File: config.mk
export PLATFORM = ihp-sg13g2
export DESIGN_NAME = code_sender
export DESIGN_NICKNAME = d
export VERILOG_FILES = /design/src/rtl/code_sender.sv
export SDC_FILE = /design/constraint.sdc
export NUM_CORES = 1
export LEC_CHECK = 0
export BUFFER_PORTS_ARGS = -buffer_cell sg13g2_buf_2
export CAP_MARGIN = 20
export CORE_MARGIN = 20
export CORE_UTILIZATION = 40
export CTS_CLUSTER_SIZE = 5
export DETAILED_ROUTE_END_ITERATION = 10
export GPL_TIMING_DRIVEN = 0
export PLACE_DENSITY = 0.69
export SYNTH_ARGS = -nofsm -noshare
export SYNTH_HDL_FRONTEND = slang
export SYNTH_SLANG_ARGS = --single-unit
File: constraint.sdc
create_clock -name clk -period 1.4 [get_ports clk]
set_input_delay 0.28 -clock clk [delete_from_list [all_inputs] [get_ports clk]]
set_output_delay 0.28 -clock clk [all_outputs]
set_load 0.02 [all_outputs]
File: src/rtl/code_sender.sv
// code_sender: transmitter for the sequence-lock digit-entry interface.
// Latches a DIGITS-digit decimal code on an accepted start, then emits each
// digit on numero with a one-cycle insere strobe, separated by GAP idle cycles.
// Optional build macro: CODE_SENDER_ECHO_EN adds a registered active-low
// 7-segment echo of numero on the display port.
module code_sender #(
    parameter int DIGITS = 6,
    parameter int GAP    = 4
) (
    input  logic                clk,
    input  logic                reset,
    input  logic                start,
    input  logic                abort,
    input  logic [4*DIGITS-1:0] code_in,
    output logic [3:0]          numero,
    output logic                insere,
    output logic                busy,
    output logic                done,
    output logic                err
`ifdef CODE_SENDER_ECHO_EN
    ,
    output logic [6:0]          display
`endif
);

    localparam int IDX_W = (DIGITS > 1) ? $clog2(DIGITS) : 1;
    localparam int GAP_W = $clog2(GAP + 1);

    localparam logic [IDX_W-1:0] LAST_IDX = IDX_W'(DIGITS - 1);
    localparam logic [GAP_W-1:0] GAP_LOAD = GAP_W'(GAP - 1);
    localparam logic [3:0]       NO_DIGIT = 4'hF;

    typedef enum logic [1:0] {
        S_IDLE,
        S_SEND,
        S_WAIT,
        S_FIN
    } state_t;

    state_t              state;
    logic [4*DIGITS-1:0] code_q;
    logic [IDX_W-1:0]    digit_idx;
    logic [GAP_W-1:0]    gap_cnt;

    logic                code_ok;
    logic                accept;
    logic                reject;
    logic                gap_done;
    logic                last_digit;
    logic [IDX_W-1:0]    idx_inc;
    logic [3:0]          next_digit;
    logic [3:0]          numero_nxt;

`ifdef CODE_SENDER_ECHO_EN
    // Active-low segments {a,b,c,d,e,f,g}; anything that is not a digit
    // shows only segment g lit-off pattern 1111110.
    function automatic logic [6:0] seg_of(input logic [3:0] d);
        logic [6:0] s;
        case (d)
            4'd0:    s = 7'b0000001;
            4'd1:    s = 7'b1001111;
            4'd2:    s = 7'b0010010;
            4'd3:    s = 7'b0000110;
            4'd4:    s = 7'b1001100;
            4'd5:    s = 7'b0100100;
            4'd6:    s = 7'b0100000;
            4'd7:    s = 7'b0001111;
            4'd8:    s = 7'b0000000;
            4'd9:    s = 7'b0000100;
            default: s = 7'b1111110;
        endcase
        return s;
    endfunction
`endif

    // Validate the incoming code: every digit must be a decimal value.
    always_comb begin
        code_ok = 1'b1;
        for (int unsigned i = 0; i < DIGITS; i++) begin
            if (code_in[4*i +: 4] > 4'd9) begin
                code_ok = 1'b0;
            end
        end
    end

    // Start qualification and counter status decodes.
    always_comb begin
        accept     = (state == S_IDLE) && start && !abort && code_ok;
        reject     = (state == S_IDLE) && start && !abort && !code_ok;
        gap_done   = (gap_cnt == '0);
        last_digit = (digit_idx == LAST_IDX);
        idx_inc    = digit_idx + IDX_W'(1);
    end

    // Select the digit that follows the current one from the latched code.
    always_comb begin
        next_digit = NO_DIGIT;
        for (int unsigned i = 0; i < DIGITS; i++) begin
            if (idx_inc == IDX_W'(i)) begin
                next_digit = code_q[4*i +: 4];
            end
        end
    end

    // Next value of numero; shared by the numero and display registers so
    // both change on the same edge.
    always_comb begin
        numero_nxt = numero;
        case (state)
            S_IDLE: begin
                if (accept) begin
                    numero_nxt = code_in[3:0];
                end
            end
            S_SEND: begin
                if (abort) begin
                    numero_nxt = NO_DIGIT;
                end
            end
            S_WAIT: begin
                if (abort) begin
                    numero_nxt = NO_DIGIT;
                end else if (gap_done) begin
                    numero_nxt = last_digit ? NO_DIGIT : next_digit;
                end
            end
            S_FIN: begin
                numero_nxt = NO_DIGIT;
            end
            default: begin
                numero_nxt = NO_DIGIT;
            end
        endcase
    end

    // Registered digit output (and its optional segment echo).
    always_ff @(posedge clk or negedge reset) begin
        if (!reset) begin
            numero  <= NO_DIGIT;
`ifdef CODE_SENDER_ECHO_EN
            display <= 7'b1111110;
`endif
        end else begin
            numero  <= numero_nxt;
`ifdef CODE_SENDER_ECHO_EN
            display <= seg_of(numero_nxt);
`endif
        end
    end

    // Transfer FSM with registered strobe/status outputs and counters.
    always_ff @(posedge clk or negedge reset) begin
        if (!reset) begin
            state     <= S_IDLE;
            code_q    <= '0;
            digit_idx <= '0;
            gap_cnt   <= '0;
            insere    <= 1'b0;
            busy      <= 1'b0;
            done      <= 1'b0;
            err       <= 1'b0;
        end else begin
            insere <= 1'b0;
            done   <= 1'b0;
            err    <= 1'b0;
            case (state)
                S_IDLE: begin
                    if (accept) begin
                        state     <= S_SEND;
                        code_q    <= code_in;
                        digit_idx <= '0;
                        insere    <= 1'b1;
                        busy      <= 1'b1;
                    end else if (reject) begin
                        err <= 1'b1;
                    end
                end
                S_SEND: begin
                    if (abort) begin
                        state     <= S_IDLE;
                        busy      <= 1'b0;
                        digit_idx <= '0;
                        gap_cnt   <= '0;
                    end else begin
                        state   <= S_WAIT;
                        gap_cnt <= GAP_LOAD;
                    end
                end
                S_WAIT: begin
                    if (abort) begin
                        state     <= S_IDLE;
                        busy      <= 1'b0;
                        digit_idx <= '0;
                        gap_cnt   <= '0;
                    end else if (gap_done) begin
                        if (last_digit) begin
                            state <= S_FIN;
                            busy  <= 1'b0;
                            done  <= 1'b1;
                        end else begin
                            state     <= S_SEND;
                            digit_idx <= idx_inc;
                            insere    <= 1'b1;
                        end
                    end else begin
                        gap_cnt <= gap_cnt - GAP_W'(1);
                    end
                end
                S_FIN: begin
                    state     <= S_IDLE;
                    digit_idx <= '0;
                    gap_cnt   <= '0;
                end
                default: begin
                    state <= S_IDLE;
                    busy  <= 1'b0;
                end
            endcase
        end
    end

endmodule

* Word level (Yosys, flattened, before mapping)
Cells that the tools add are included.
** Storage, ports and cells
- Register bits after elaboration :: 40
- Logic and storage cells :: 101
- Output and inout bits :: 8
- Bits of input ports :: 28
** Cells by class
- Order comparisons :: 6
- Multiplexer cells :: 52
- Add/subtract/negate cells :: 2
- Eq/ne operators :: 15
- Reductions and logical operators :: 17
** Operators by type and width (count)
- two-way mux 4 bit :: 11
- > comparator 4 bit (second input constant) :: 6
- two-way mux 1 bit :: 22
- two-way mux 3 bit :: 7
- one-hot mux 4 bit (4 select lines) :: 1
- two-way mux 2 bit :: 6
- inequality test 3 bit (second input constant) :: 4
- one-hot mux 3 bit (4 select lines) :: 1
- == test 3 bit (second input constant) :: 3
- one-hot mux 3 bit (3 select lines) :: 1
- one-hot mux 2 bit (4 select lines) :: 1
- == test 3 x 2 -> 1 bit (second input constant) :: 2
- logical NOT 3 bit :: 2
- AND reduction 2 bit :: 3
- nonzero test 3 bit :: 2
- AND reduction 5 bit :: 1
- == test 2 bit (second input constant) :: 2
- logical AND 1 bit :: 4
- inequality test 2 bit (second input constant) :: 2
- AND reduction 4 bit :: 1
- adder 3 x 1 -> 3 bit (second input constant) :: 1
- == test 3 x 1 -> 1 bit (second input constant) :: 1
- one-hot mux 1 bit (3 select lines) :: 1
- AND reduction 3 bit :: 1
- 5 further kinds :: 6

* Longest topological paths before layout
Gate-level depths: netlist of run 1.
- Depth after elaboration :: 12
- Depth in mapped cells :: 7
- Depth with buffers taken out :: 5

* Worst setup path after synthesis of run 1
No wires, ideal clock.
- Kind :: in2reg
- Start point :: input code_in[21]
- End point :: register code_q[10]
- Path slack :: 0.274 ns
- Cell stages on the path :: 6
- Buffers on the path :: 2
- Data arrival time :: 1.005 ns
- Library setup time :: 0.122 ns
- Required time :: 1.278 ns
- Cells stage by stage :: o21ai_1 nand4_1 nor3_2 buf_8 buf_16 mux2_1
** On the way
- Word-level cells in the longest chain between the ends :: 4
** RTL lines
- start, declared :: RTL line 14 : input logic [4*DIGITS-1:0] code_in,
- > comparator 4 bit :: RTL line 80 : if (code_in[4*i +: 4] > 4'd9) begin
- two-way mux 1 bit :: RTL line 80
- logical AND 1 bit :: RTL line 88 : accept = (state == S_IDLE) && start && !abort && code_ok;
- AND reduction 2 bit (no source line)
- end signal, assigned :: RTL line 170 : code_q <= code_in;
- end, declared :: RTL line 41 : logic [4*DIGITS-1:0] code_q;
No other way between the ends.
A chain may end at the register's enable or synchronous reset.

* Worst setup path in the final report of run 1
- Start point :: input code_in[6]
- End point :: register code_q[18]
** On the way
- Word-level cells in the longest chain between the ends :: 8
** RTL lines (RTL line)
- > comparator 4 bit :: 80
- two-way mux 1 bit (5 in a row) :: 80
- logical AND 1 bit :: 88
- AND reduction 2 bit (no source line)
No other way between the ends.

==> results.md, run 1 <==
* Run status: finished, final reports clean
* Vias at around 1500
* Mapped Cells at ~190
* Total power at 2.887 mW
* FMAX at 758.9 MHz
* Crit. End Element: flop
* CTS tree: done
* Hold Path Stages at 2
* Ports at 36
* GRT Total Usage at under 10%
* Number of cell rows at 24
* R2R cell count at 8
* Clock Sinks at 40
* Clk root buf: buf_4
* First-pass iteration count of the detailed router at 4
* Final GP Congestion at 0.5100
* WP buf/inv at 5
* Crit-path cells: buf_2, o21ai_1, nand4_1, nor3_2, buf_8, buf_8, buf_16, buf_4, mux2_1
* Synthesis-stage register bit count at 40
* CORE AREA at just under 0.009 mm^2
* Yosys cell types at 30
* FILL cells at 507
* Worst Max-Slew Pin Slew at ~280 ps
* HPWL Detailed at ~5.4 mm
* Hold-fix buffers, CTS at 0
* Syn nets at 215
* Post-layout min period at 1318 ps
* Starting Density at between 40% and 50%
* Die Y at around 140 um
* Final Util at between 40% and 50%
* Worst setup SP type: input port
* DR WL/cell at ~28 um
* Largest net degree at the start of global routing at 9
* Buffers on Ports at 35
* Register area share after synthesis at between 50 and 60%
* Vias in the first global route at approximately 1500
* Reg2reg setup slack at 120 ps
* Slowest-stage cell, CP: nand4_1
* Cell mode on critical path: buf_8
* Leakage power at about 300 nW
* TritonCTS buffer count at 9
* ANT nets after route at 0
* # diodes at 0
* Total grt overflow at 0
* Cell Area, Synth at 0.003739 mm^2
* Max-cap violations at 0
* TNS Setup at 0 ps
* Crit share post-route at a little over nine tenths
* Levels on crit path at 9
* CTS H-tree lvls at 3
* Maximum VDD drop at between 5 and 6 mV
* Setup Viol. Count Final at 0
* DR DRC count at 0
* RSZ-0062 raised after global routing: no
* Tap cells at 0
* Wirelength, routed at ~6.9 mm
* Die area at roughly 0.019 mm^2
* Crit path max fanout at 8
* Layout area overhead at 16.16%
* Type of the worst setup path: in -> reg
* Max-fanout violation count at 0
* Fin nets at around 280
* Slew headroom at approximately nine tenths
* Critical path's top delay family: buffers and inverters
* Critical path required time at approximately 1500 ps
* Final Hold Viols at 0
* First-pass GRT wire length at approximately 10 mm
* Avg Cell Area, Syn at 20.00 um^2
* Worst skew pair latency at roughly 220 ps
* Main synth FF type: dfrbpq_1
* Worst Hold End: state[1]$_DFFE_PN0P_
* Worst Clk Skew at roughly 3.2 ps
* Vias per cell at 6.182
* Syn. warnings at 1
* Reg2reg start: state[0]$_DFFE_PN0P_
* Layout cell share with drive strength beyond 1 at roughly 26%
* Min-delay worst type: in -> reg
* Worst r2r dst: code_q[18]$_DFFE_PN0P_
* Hold path start: abort
* Initial antenna violation count at 0
* Initial drt markers at between 80 and 90
* Die W at 136.7 um
* PwrDens at 664.7 mW/mm^2
* CTS clk-pin slew, worst paths at around 40 ps
* CP Data Arrival Time at 1420 ps
* Final slew viol count at 0
* Max incr delay on CP at around 200 ps
* Clock tree buffer depth at 2
metal layers:
| metal | GRT usage (%) | wire length (um) | part of all wire (%) |
|---|---|---|---|
| Metal2 | 13.78 | 3697 | 54 |
| Metal3 | 8.311 | 3014 | 44 |
| Metal4 | 0 | 126 | 1.8 |
| Metal5 | 0 | 24 | 0.35 |
cell usage in the layout (no fill, tap or decap), drive strengths merged, types with 4 or more instances in the layout:
cell     n
buf     68
dfrbpq  40
mux2    32
o21ai   19
nor2    15
nand2b  10
a21oi   10
inv      9
a21o     7
nand3b   5
nor3     5
nand2    4
a221oi   4
cells by family after synthesis:
logic type / Yosys count / share of synthesized area, %
muxes: 32 / 15.72
buffers and inverters: 17 / 6.065
and+or+nand+nor: 57 / 14.41
DFF: 40 / 52.40
AOI/OAI and AO/OA: 41 / 11.40
worst max-delay path by stage:
stage,endpoint,slack (ps),startpoint
after floorplan,code_q[10]$_DFFE_PN0P_,270,code_in[21]
after global placement,code_q[18]$_DFFE_PN0P_,60,code_in[5]
after detailed placement,code_q[17]$_DFFE_PN0P_,-570,code_in[5]
after CTS,code_q[17]$_DFFE_PN0P_,20,state[0]$_DFFE_PN0P_
after global routing,code_q[16]$_DFFE_PN0P_,2,code_in[6]
final,code_q[18]$_DFFE_PN0P_,80,code_in[6]
state kept, by name (all words and copies together) (netlist names):
| register | count |
|---|---|
| busy | 1 |
| insere | 1 |
| done | 1 |
| err | 1 |
| gap_cnt | 3 |
| state | 2 |
| code_q | 24 |
| digit_idx | 3 |
| numero | 4 |
layout make-up:
class	instances	area [um^2]	area share (%)
Timing Repair Buffer	51	471.7	10.86
Sequential cell	40	1960	45.11
Clock buffer	9	130.6	3.008
Inverter	9	50.80	1.170
Multi-Input combinational cell	130	1553	35.76
Buffer	8	177.8	4.094
what timing repair did:
action / 4_1_cts / 5_1_grt
setup buffers: 0 / 3
setup endpoints to repair: 25 / 15
pin swaps: 1 / 4
cloned: 0 / 0
gates resized for setup: 7 / 1
Yosys cell counts (all sizes together) (5+ instances only):
library cell	number	share of area, %
mux2	32	16
nor2	15	3.0
nand3b	5	1.7
a21oi	10	2.6
inv	9	1.3
o21ai	19	4.6
a21o	7	2.4
nand2b	10	2.4
buf	8	4.8
dfrbpq	40	52
nor3	5	1.4
through the flow:
step | setup slack (ps) | hold WS [ps] | cells | instance area (um^2)
floorplan | 273.6 | 283.9 | 187 | 3739
global placement | 56.95 | 299.5 | 222 | 4057
detailed placement | -566.5 | 304.4 | 235 | 4151
CTS | 23.27 | 205.7 | 244 | 4306
global route | 2.366 | 198.0 | 247 | 4344
finish | 82.29 | 223.8 | 247 | 4344
report_power, final:
| group | switching [mW] | internal [mW] |
|---|---|---|
| Clock | 0.236 | 0.235 |
| Sequential | 0.0963 | 1.88 |
| Combinational | 0.183 | 0.255 |
| Total | 0.515 | 2.37 |
Power figures use the tool's default switching activity.
==> run 2, diff against run 1 <==
--- a/config.mk
+++ b/config.mk
@@ -5,7 +5,7 @@
 export SDC_FILE = /design/constraint.sdc
 export NUM_CORES = 1
 export LEC_CHECK = 0
-export BUFFER_PORTS_ARGS = -buffer_cell sg13g2_buf_2
+export BUFFER_PORTS_ARGS = -buffer_cell sg13g2_buf_1
 export CAP_MARGIN = 20
 export CORE_MARGIN = 20
 export CORE_UTILIZATION = 40
==> results.md, run 2 (synthesized netlist as in run 1, its figures left out) <==
* Reg with most FFs: code_q
* Crit share post-route at 92.78% (-1.3 points)
* Total grt overflow at 0 (unchanged)
* Vias at 1557 (+2.0%)
* Ports at 36 (unchanged)
* First-pass iteration count of the detailed router at 4 (unchanged)
* Buffers on Ports at 35 (unchanged)
* Setup Viol. Count Final at 0 (unchanged)
* CTS clk-pin slew, worst paths at 40 ps (about the same)
* Post-layout min period at 1299 ps (-18.75 ps)
* TNS Setup at 0 ps (unchanged)
* Clock tree buffer depth at 2 (unchanged)
* GRT Total Usage at 5.418% (+0.056 points)
* PwrDens at 665.5 mW/mm^2 (+0.12%)
* Commonest non-fill, non-tap cell in the layout: buf_1
* Initial antenna violation count at 0 (unchanged)
* Top Registers: code_q x24, numero x4
* DR DRC count at 0 (unchanged)
* DR WL/cell at 27.04 um (-2.7%)
* Wirelength, routed at 6.813 mm (-0.73%)
* Die W at 136.7 um (unchanged)
* Slew headroom at 90.10% (+1.3 points)
* TritonCTS buffer count at 9 (unchanged)
* Worst setup SP type: input port
* Number of cell rows at 24 (unchanged)
* Final instance area at 0.004318 mm^2 (-0.58%)
* Most frequent cells in the layout: 53 x buf_1, 39 x dfrbpq_1, 28 x mux2_1
* RSZ-0062 raised after global routing: no
* Worst Clk Skew at 7.360 ps (+4.139 ps)
* Worst Max-Slew Pin Slew at 248.3 ps (-32.81 ps)
* Metal4 Wirelength at 157 um (+25%)
* Max reg flops at 24 (unchanged)
* Vias per cell at 6.179 (about the same)
* ANT nets after route at 0 (unchanged)
* Run status: finished, final reports clean
* Total power at 2.874 mW (-0.47%)
* Layout area overhead at 15.48%
* Vias in the first global route at 1580 (+2.1%)
* Metal2 WL at 3.650 mm (-1.3%)
* Die area at 0.01868 mm^2 (unchanged)
* Starting Density at 42.72% (unchanged)
* Maximum VDD drop at 5.335 mV (-6.8%)
* # diodes at 0 (unchanged)
* Crit. End Element: flop
* Crit path max fanout at 8 (unchanged)
* Worst skew pair latency at 230 ps (about the same)
* FMAX at 769.8 MHz (+1.4%)
* Clk root buf: buf_4
* Placed cell area at 0.004088 mm^2 (-1.5%)
* Final slew viol count at 0 (unchanged)
* Max-fanout violation count at 0 (unchanged)
* Layout cell share with drive strength beyond 1 at 11.51% (-14 points)
* HPWL Detailed at 5.518 mm (+2.2%)
* Die Y at 136.7 um (unchanged)
* First-pass GRT wire length at 10.39 mm (+0.42%)
* Final Hold Viols at 0 (unchanged)
* Max-cap violations at 0 (unchanged)
* Critical path required time at 1510 ps (about the same)
* Fin nets at 282 (+1.8%)
* Clock Sinks at 40 (unchanged)
* Final GP Congestion at 0.5100 (unchanged)
* Leakage power at 300.4 nW (-0.11%)
* CTS tree: done
* DR WL Metal3 at 3.005 mm (-0.30%)
* CORE AREA at 0.008753 mm^2 (unchanged)
* Largest net degree at the start of global routing at 9 (unchanged)
* CP Data Arrival Time at 1400 ps (-20 ps)
* CTS H-tree lvls at 3 (unchanged)
* Initial drt markers at 60 (-33%)
* Tap cells at 0 (unchanged)
* Min-delay worst type: in -> reg
* FILL cells at 507 (unchanged)
* Hold-fix buffers, CTS at 0 (unchanged)
* Type of the worst setup path: in -> reg
==> run 2: critical path, stage by stage <==
cell and delay (ps):
buf_1 60, o21ai_1 170, nand4_1 190, nor3_2 150, buf_8 110, buf_8 90
buf_16 80, buf_4 110, mux2_1 160
==> run 2: repair_timing <==
action,in CTS,in global routing
gates resized for setup,7,2
setup buffers,0,8
endpoints found under the setup margin,26,15
gates cloned,0,0
pin swaps,1,5
==> run 2: worst paths after layout <==
check                                           from                endpoint  slack (ps)  depth (start not counted)
worst max-delay path                      code_in[6]  code_q[16]$_DFFE_PN0P_         100                          9
worst min-delay path                     code_in[20]  code_q[20]$_DFFE_PN0P_         240                          2
worst max register to register  state[0]$_DFFE_PN0P_  code_q[16]$_DFFE_PN0P_         130                          8
worst min register to register      busy$_DFFE_PN0P_        busy$_DFFE_PN0P_         310                          1
max in group asynchronous                      reset   code_q[3]$_DFFE_PN0P_         360                          5
min in group asynchronous                      reset   numero[2]$_DFFE_PN1P_         400                          2
==> run 2: routing by layer <==
| layer | share of wire [%] | GRT usage, % |
|---|---|---|
| Metal4 | 2.3 | 0 |
| Metal2 | 54 | 13.65 |
| Metal3 | 44 | 8.603 |
| Metal5 | 0 | 0 |
==> run 2: cell type report <==
| cell class | count | area [um^2] | area share, % |
|---|---|---|---|
| flip-flops and latches | 40 | 1961 | 45.42 |
| multi-input cells | 130 | 1553 | 35.97 |
| repair buffers | 56 | 444.5 | 10.29 |
| plain buffers | 8 | 177.8 | 4.118 |
| clock buffers | 9 | 130.6 | 3.025 |
| inverters | 9 | 50.80 | 1.176 |
==> run 2: power breakdown <==
| part | internal (mW) | total, mW | switching [mW] |
|---|---|---|---|
| Sequential | 1.88 | 1.98 | 0.0945 |
| Combinational | 0.237 | 0.420 | 0.183 |
| Clock | 0.235 | 0.477 | 0.242 |
==> run 2: per-stage QoR <==
stage	hold slack (ps)	instances	util, %	worst slack [ps]
3_3_place_gp	298.1	222	45.63	-74.21
2_1_floorplan	283.9	187	-	273.6
3_5_place_dp	301.8	235	46.70	-574.9
6_report	236.3	252	49.34	101.0
5_1_grt	208.2	252	49.34	45.28
4_1_cts	227.7	244	48.47	9.308
==> run 3, diff against run 2 <==
--- a/config.mk
+++ b/config.mk
@@ -5,6 +5,7 @@
 export SDC_FILE = /design/constraint.sdc
 export NUM_CORES = 1
 export LEC_CHECK = 0
+export ABC_AREA = 1
 export BUFFER_PORTS_ARGS = -buffer_cell sg13g2_buf_1
 export CAP_MARGIN = 20
 export CORE_MARGIN = 20
==> results.md, run 3 <==
* Run status: finished, final reports clean
* Cell Area, Synth at 0.003694 mm^2 (-1.2%)
* Reg with most FFs: code_q
* Commonest non-fill, non-tap cell in the layout: nand2_1
* Number of cell rows at 24 (unchanged)
* Final slew viol count at 0 (unchanged)
* Crit share post-route at 90.07% (-2.7 points)
* Max-cap violations at 0 (unchanged)
* CORE AREA at 0.008666 mm^2 (-1.0%)
* Crit-path cells: inv_2, nor2_1, nand2_2, buf_1, inv_2, a22oi_1, nand3_1, o21ai_1
* Min-delay worst type: in -> reg
* Buffers on Ports at 35 (unchanged)
* Initial antenna violation count at 0 (unchanged)
* Clock tree buffer depth at 2 (unchanged)
* Hold-fix buffers, CTS at 0 (unchanged)
* CTS tree: done
* Die W at 136.1 um (-0.43%)
* Register area share after synthesis at 53.05% (+0.64 points)
* Commonest cells post-synth: 52 x nand2_1, 40 x dfrbpq_1, 34 x inv_1
* Synth area leaders: dfrbpq_1 53%, nand2_1 10%, o21ai_1 5.6%
* Max-fanout violation count at 0 (unchanged)
* Synthesis-stage register bit count at 40 (unchanged)
* CP Data Arrival Time at 1350 ps (-50 ps)
* Clock Power Share at 15.3% (-1.3 points)
* Net Sw Power at 691.9 uW (+33%)
* Syn nets at 276 (+28%)
* Maximum VDD drop at 8.512 mV (+60%)
* Tap cells at 0 (unchanged)
* PwrDens at 750.7 mW/mm^2 (+13%)
* Max incr delay on CP at 250 ps (+60 ps)
* Vias per cell at 5.630 (-8.9%)
* Leakage power at 299.2 nW (-0.40%)
* Vias at 1706 (+9.6%)
* Crit path max fanout at 8 (unchanged)
* Most frequent cells in the layout: 51 x nand2_1, 50 x buf_1, 40 x dfrbpq_1
* Placed cell area at 0.004028 mm^2 (-1.5%)
* Final Hold Viols at 0 (unchanged)
* Crit. End Element: flop
* Initial drt markers at 63 (+5.0%)
* Syn. warnings at 1 (unchanged)
* Critical path required time at 1490 ps (-20 ps)
* Clock Sinks at 40 (unchanged)
* Cell mode on critical path: inv_2
* R2R cell count at 8 (unchanged)
* Worst setup SP type: flop
* Final GP Congestion at 0.5040 (-1.2%)
* Internal power at 2.432 mW (+3.3%)
* DR DRC count at 0 (unchanged)
* Part of the power in registers at 66.0% (-2.8 points)
* Sw Share at 22.15% (+4.1 points)
* Starting Density at 42.63% (-0.094 points)
* Post-layout min period at 1261 ps (-38.02 ps)
* Max reg flops at 24 (unchanged)
* Avg Cell Area, Syn at 14.90 um^2 (-26%)
* Worst Clk Skew at 4.487 ps (-2.874 ps)
* Area share of the largest cell type after synthesis at 53.05% (+0.64 points)
* Fin nets at 333 (+18%)
* Type of the worst setup path: reg -> reg
* CTS clk-pin slew, worst paths at 40 ps (about the same)
* GRT Total Usage at 5.295% (-0.12 points)
* ANT nets after route at 0 (unchanged)
* Ports at 36 (unchanged)
* RSZ-0062 raised after global routing: no
* Setup Viol. Count Final at 0 (unchanged)
* Worst skew pair latency at 230 ps (about the same)
* Combinational Power Share at 18.7% (+4.1 points)
* Mapped Cells at 248 (+33%)
* Total grt overflow at 0 (unchanged)
* Slowest-stage cell, CP: nand3_1
* Worst Max-Slew Pin Slew at 250.8 ps (+2.437 ps)
* Wirelength, routed at 6.799 mm (-0.21%)
* Layout area overhead at 12.67%
* Die area at 0.01852 mm^2 (-0.86%)
* DR WL/cell at 22.44 um (-17%)
* Most common cell in the netlist: nand2_1
* Top Registers: code_q x24, numero x4
* FILL cells at 521 (+2.8%)
* Die Y at 136.1 um (-0.43%)
* TNS Setup at 0 ps (unchanged)
* FMAX at 793.1 MHz (+3.0%)
* Largest net degree at the start of global routing at 9 (unchanged)
* Slew headroom at 90.00% (-0.097 points)
* Hold Path Stages at 3 (+1)
* First-pass iteration count of the detailed router at 4 (unchanged)
* Final instance area at 0.004162 mm^2 (-3.6%)
* Finished Layout Cells at 303 (+20%)
* Yosys cell types at 22 (-27%)
* TritonCTS buffer count at 9 (unchanged)
* Main synth FF type: dfrbpq_1
* Final Util at 48.03% (-1.3 points)
* Cell taking the most area after synthesis: dfrbpq_1
* Layout cell share with drive strength beyond 1 at 7.921% (-3.6 points)
* # diodes at 0 (unchanged)
* CTS H-tree lvls at 3 (unchanged)
* First-pass GRT wire length at 10.38 mm (-0.13%)
* DP Cell Count at 294 (+25%)
* HPWL Detailed at 5.520 mm (about the same)
* Vias in the first global route at 1767 (+12%)
* Clk root buf: buf_4
[run 3: changes by cell type after synthesis, sizes merged, moves of 4 or more]
cell    change
nand3b      -4
o21ai       +4
mux2       -24
a21oi      +12
a221oi      -4
inv        +29
nand3       +7
a21o        -7
nand2b      -5
nor2       +10
nand2      +52
[run 3: final timing paths]
kind                            slack, ps                    from                       end
max in group asynchronous             650                   reset     code_q[0]$_DFFE_PN0P_
min in group asynchronous             430                   reset     numero[2]$_DFFE_PN1P_
worst max-delay path                  140    state[1]$_DFFE_PN0P_  digit_idx[1]$_DFFE_PN0P_
worst max register to register        140    state[1]$_DFFE_PN0P_  digit_idx[1]$_DFFE_PN0P_
worst min register to register        280  gap_cnt[2]$_DFFE_PN0P_    gap_cnt[2]$_DFFE_PN0P_
worst min-delay path                  230              code_in[8]     code_q[8]$_DFFE_PN0P_
[run 3: power by group through the flow]
stage	Clock (mW)	Combinational (mW)	Sequential, mW
floorplan	0	0.418	2.06
CTS	0.490	0.585	2.07
global route	0.534	0.655	2.09
global placement	0	0.560	2.08
finish	0.479	0.583	2.06
detailed placement	0	0.585	2.08
[run 3: worst max-delay path: cells and delay by family (launching register included)]
kind,cells,cell delay [ps]
simple gates,3,350
buf+inv,3,320
compound gates,2,260
flops,1,200
[run 3: per-layer routing]
layer	global-route usage (%)	vias up	wire, um
Metal2	12.45	748	3472
Metal4	0	0	86
Metal1	-	937	-
Metal5	0	-	0
Metal3	9.093	21	3240
[run 3: per-stage QoR]
| stage | hold slack [ps] | total power, mW | setup WS [ps] |
|---|---|---|---|
| after floorplan | 256.8 | 2.475 | 293.9 |
| after global placement | 273.7 | 2.640 | -87.58 |
| after detailed placement | 269.4 | 2.668 | -35.61 |
| after CTS | 220.6 | 3.143 | 144.1 |
| after global routing | 210.8 | 3.277 | 16.37 |
| final | 230.0 | 3.124 | 139.1 |
[run 3: what timing repair did]
item | CTS | global route
gates resized for setup | 0 | 1
setup endpoints to repair | 0 | 1
setup buffers | 0 | 0
[run 3: cell families (layout without fill, tap and decap cells)]
kind of cell    after synthesis  count (layout)  synth area share (%)
flops                        40              40                 53.05
xor+xnor                      1               1                0.3929
mux                           8               8                 3.929
buf+inv                      44              99                 7.220
compound gates               47              47                 11.64
simple gates                108             108                 23.77
[run 3: layout make-up]
class / count / area (um^2) / area share, %
clock buffer: 9 / 130.6 / 3.139
multi-input combinational: 164 / 1471 / 35.35
inverter: 38 / 214.1 / 5.144
timing repair buffer: 46 / 333.9 / 8.021
buffer: 6 / 52.62 / 1.264
sequential: 40 / 1960 / 47.08
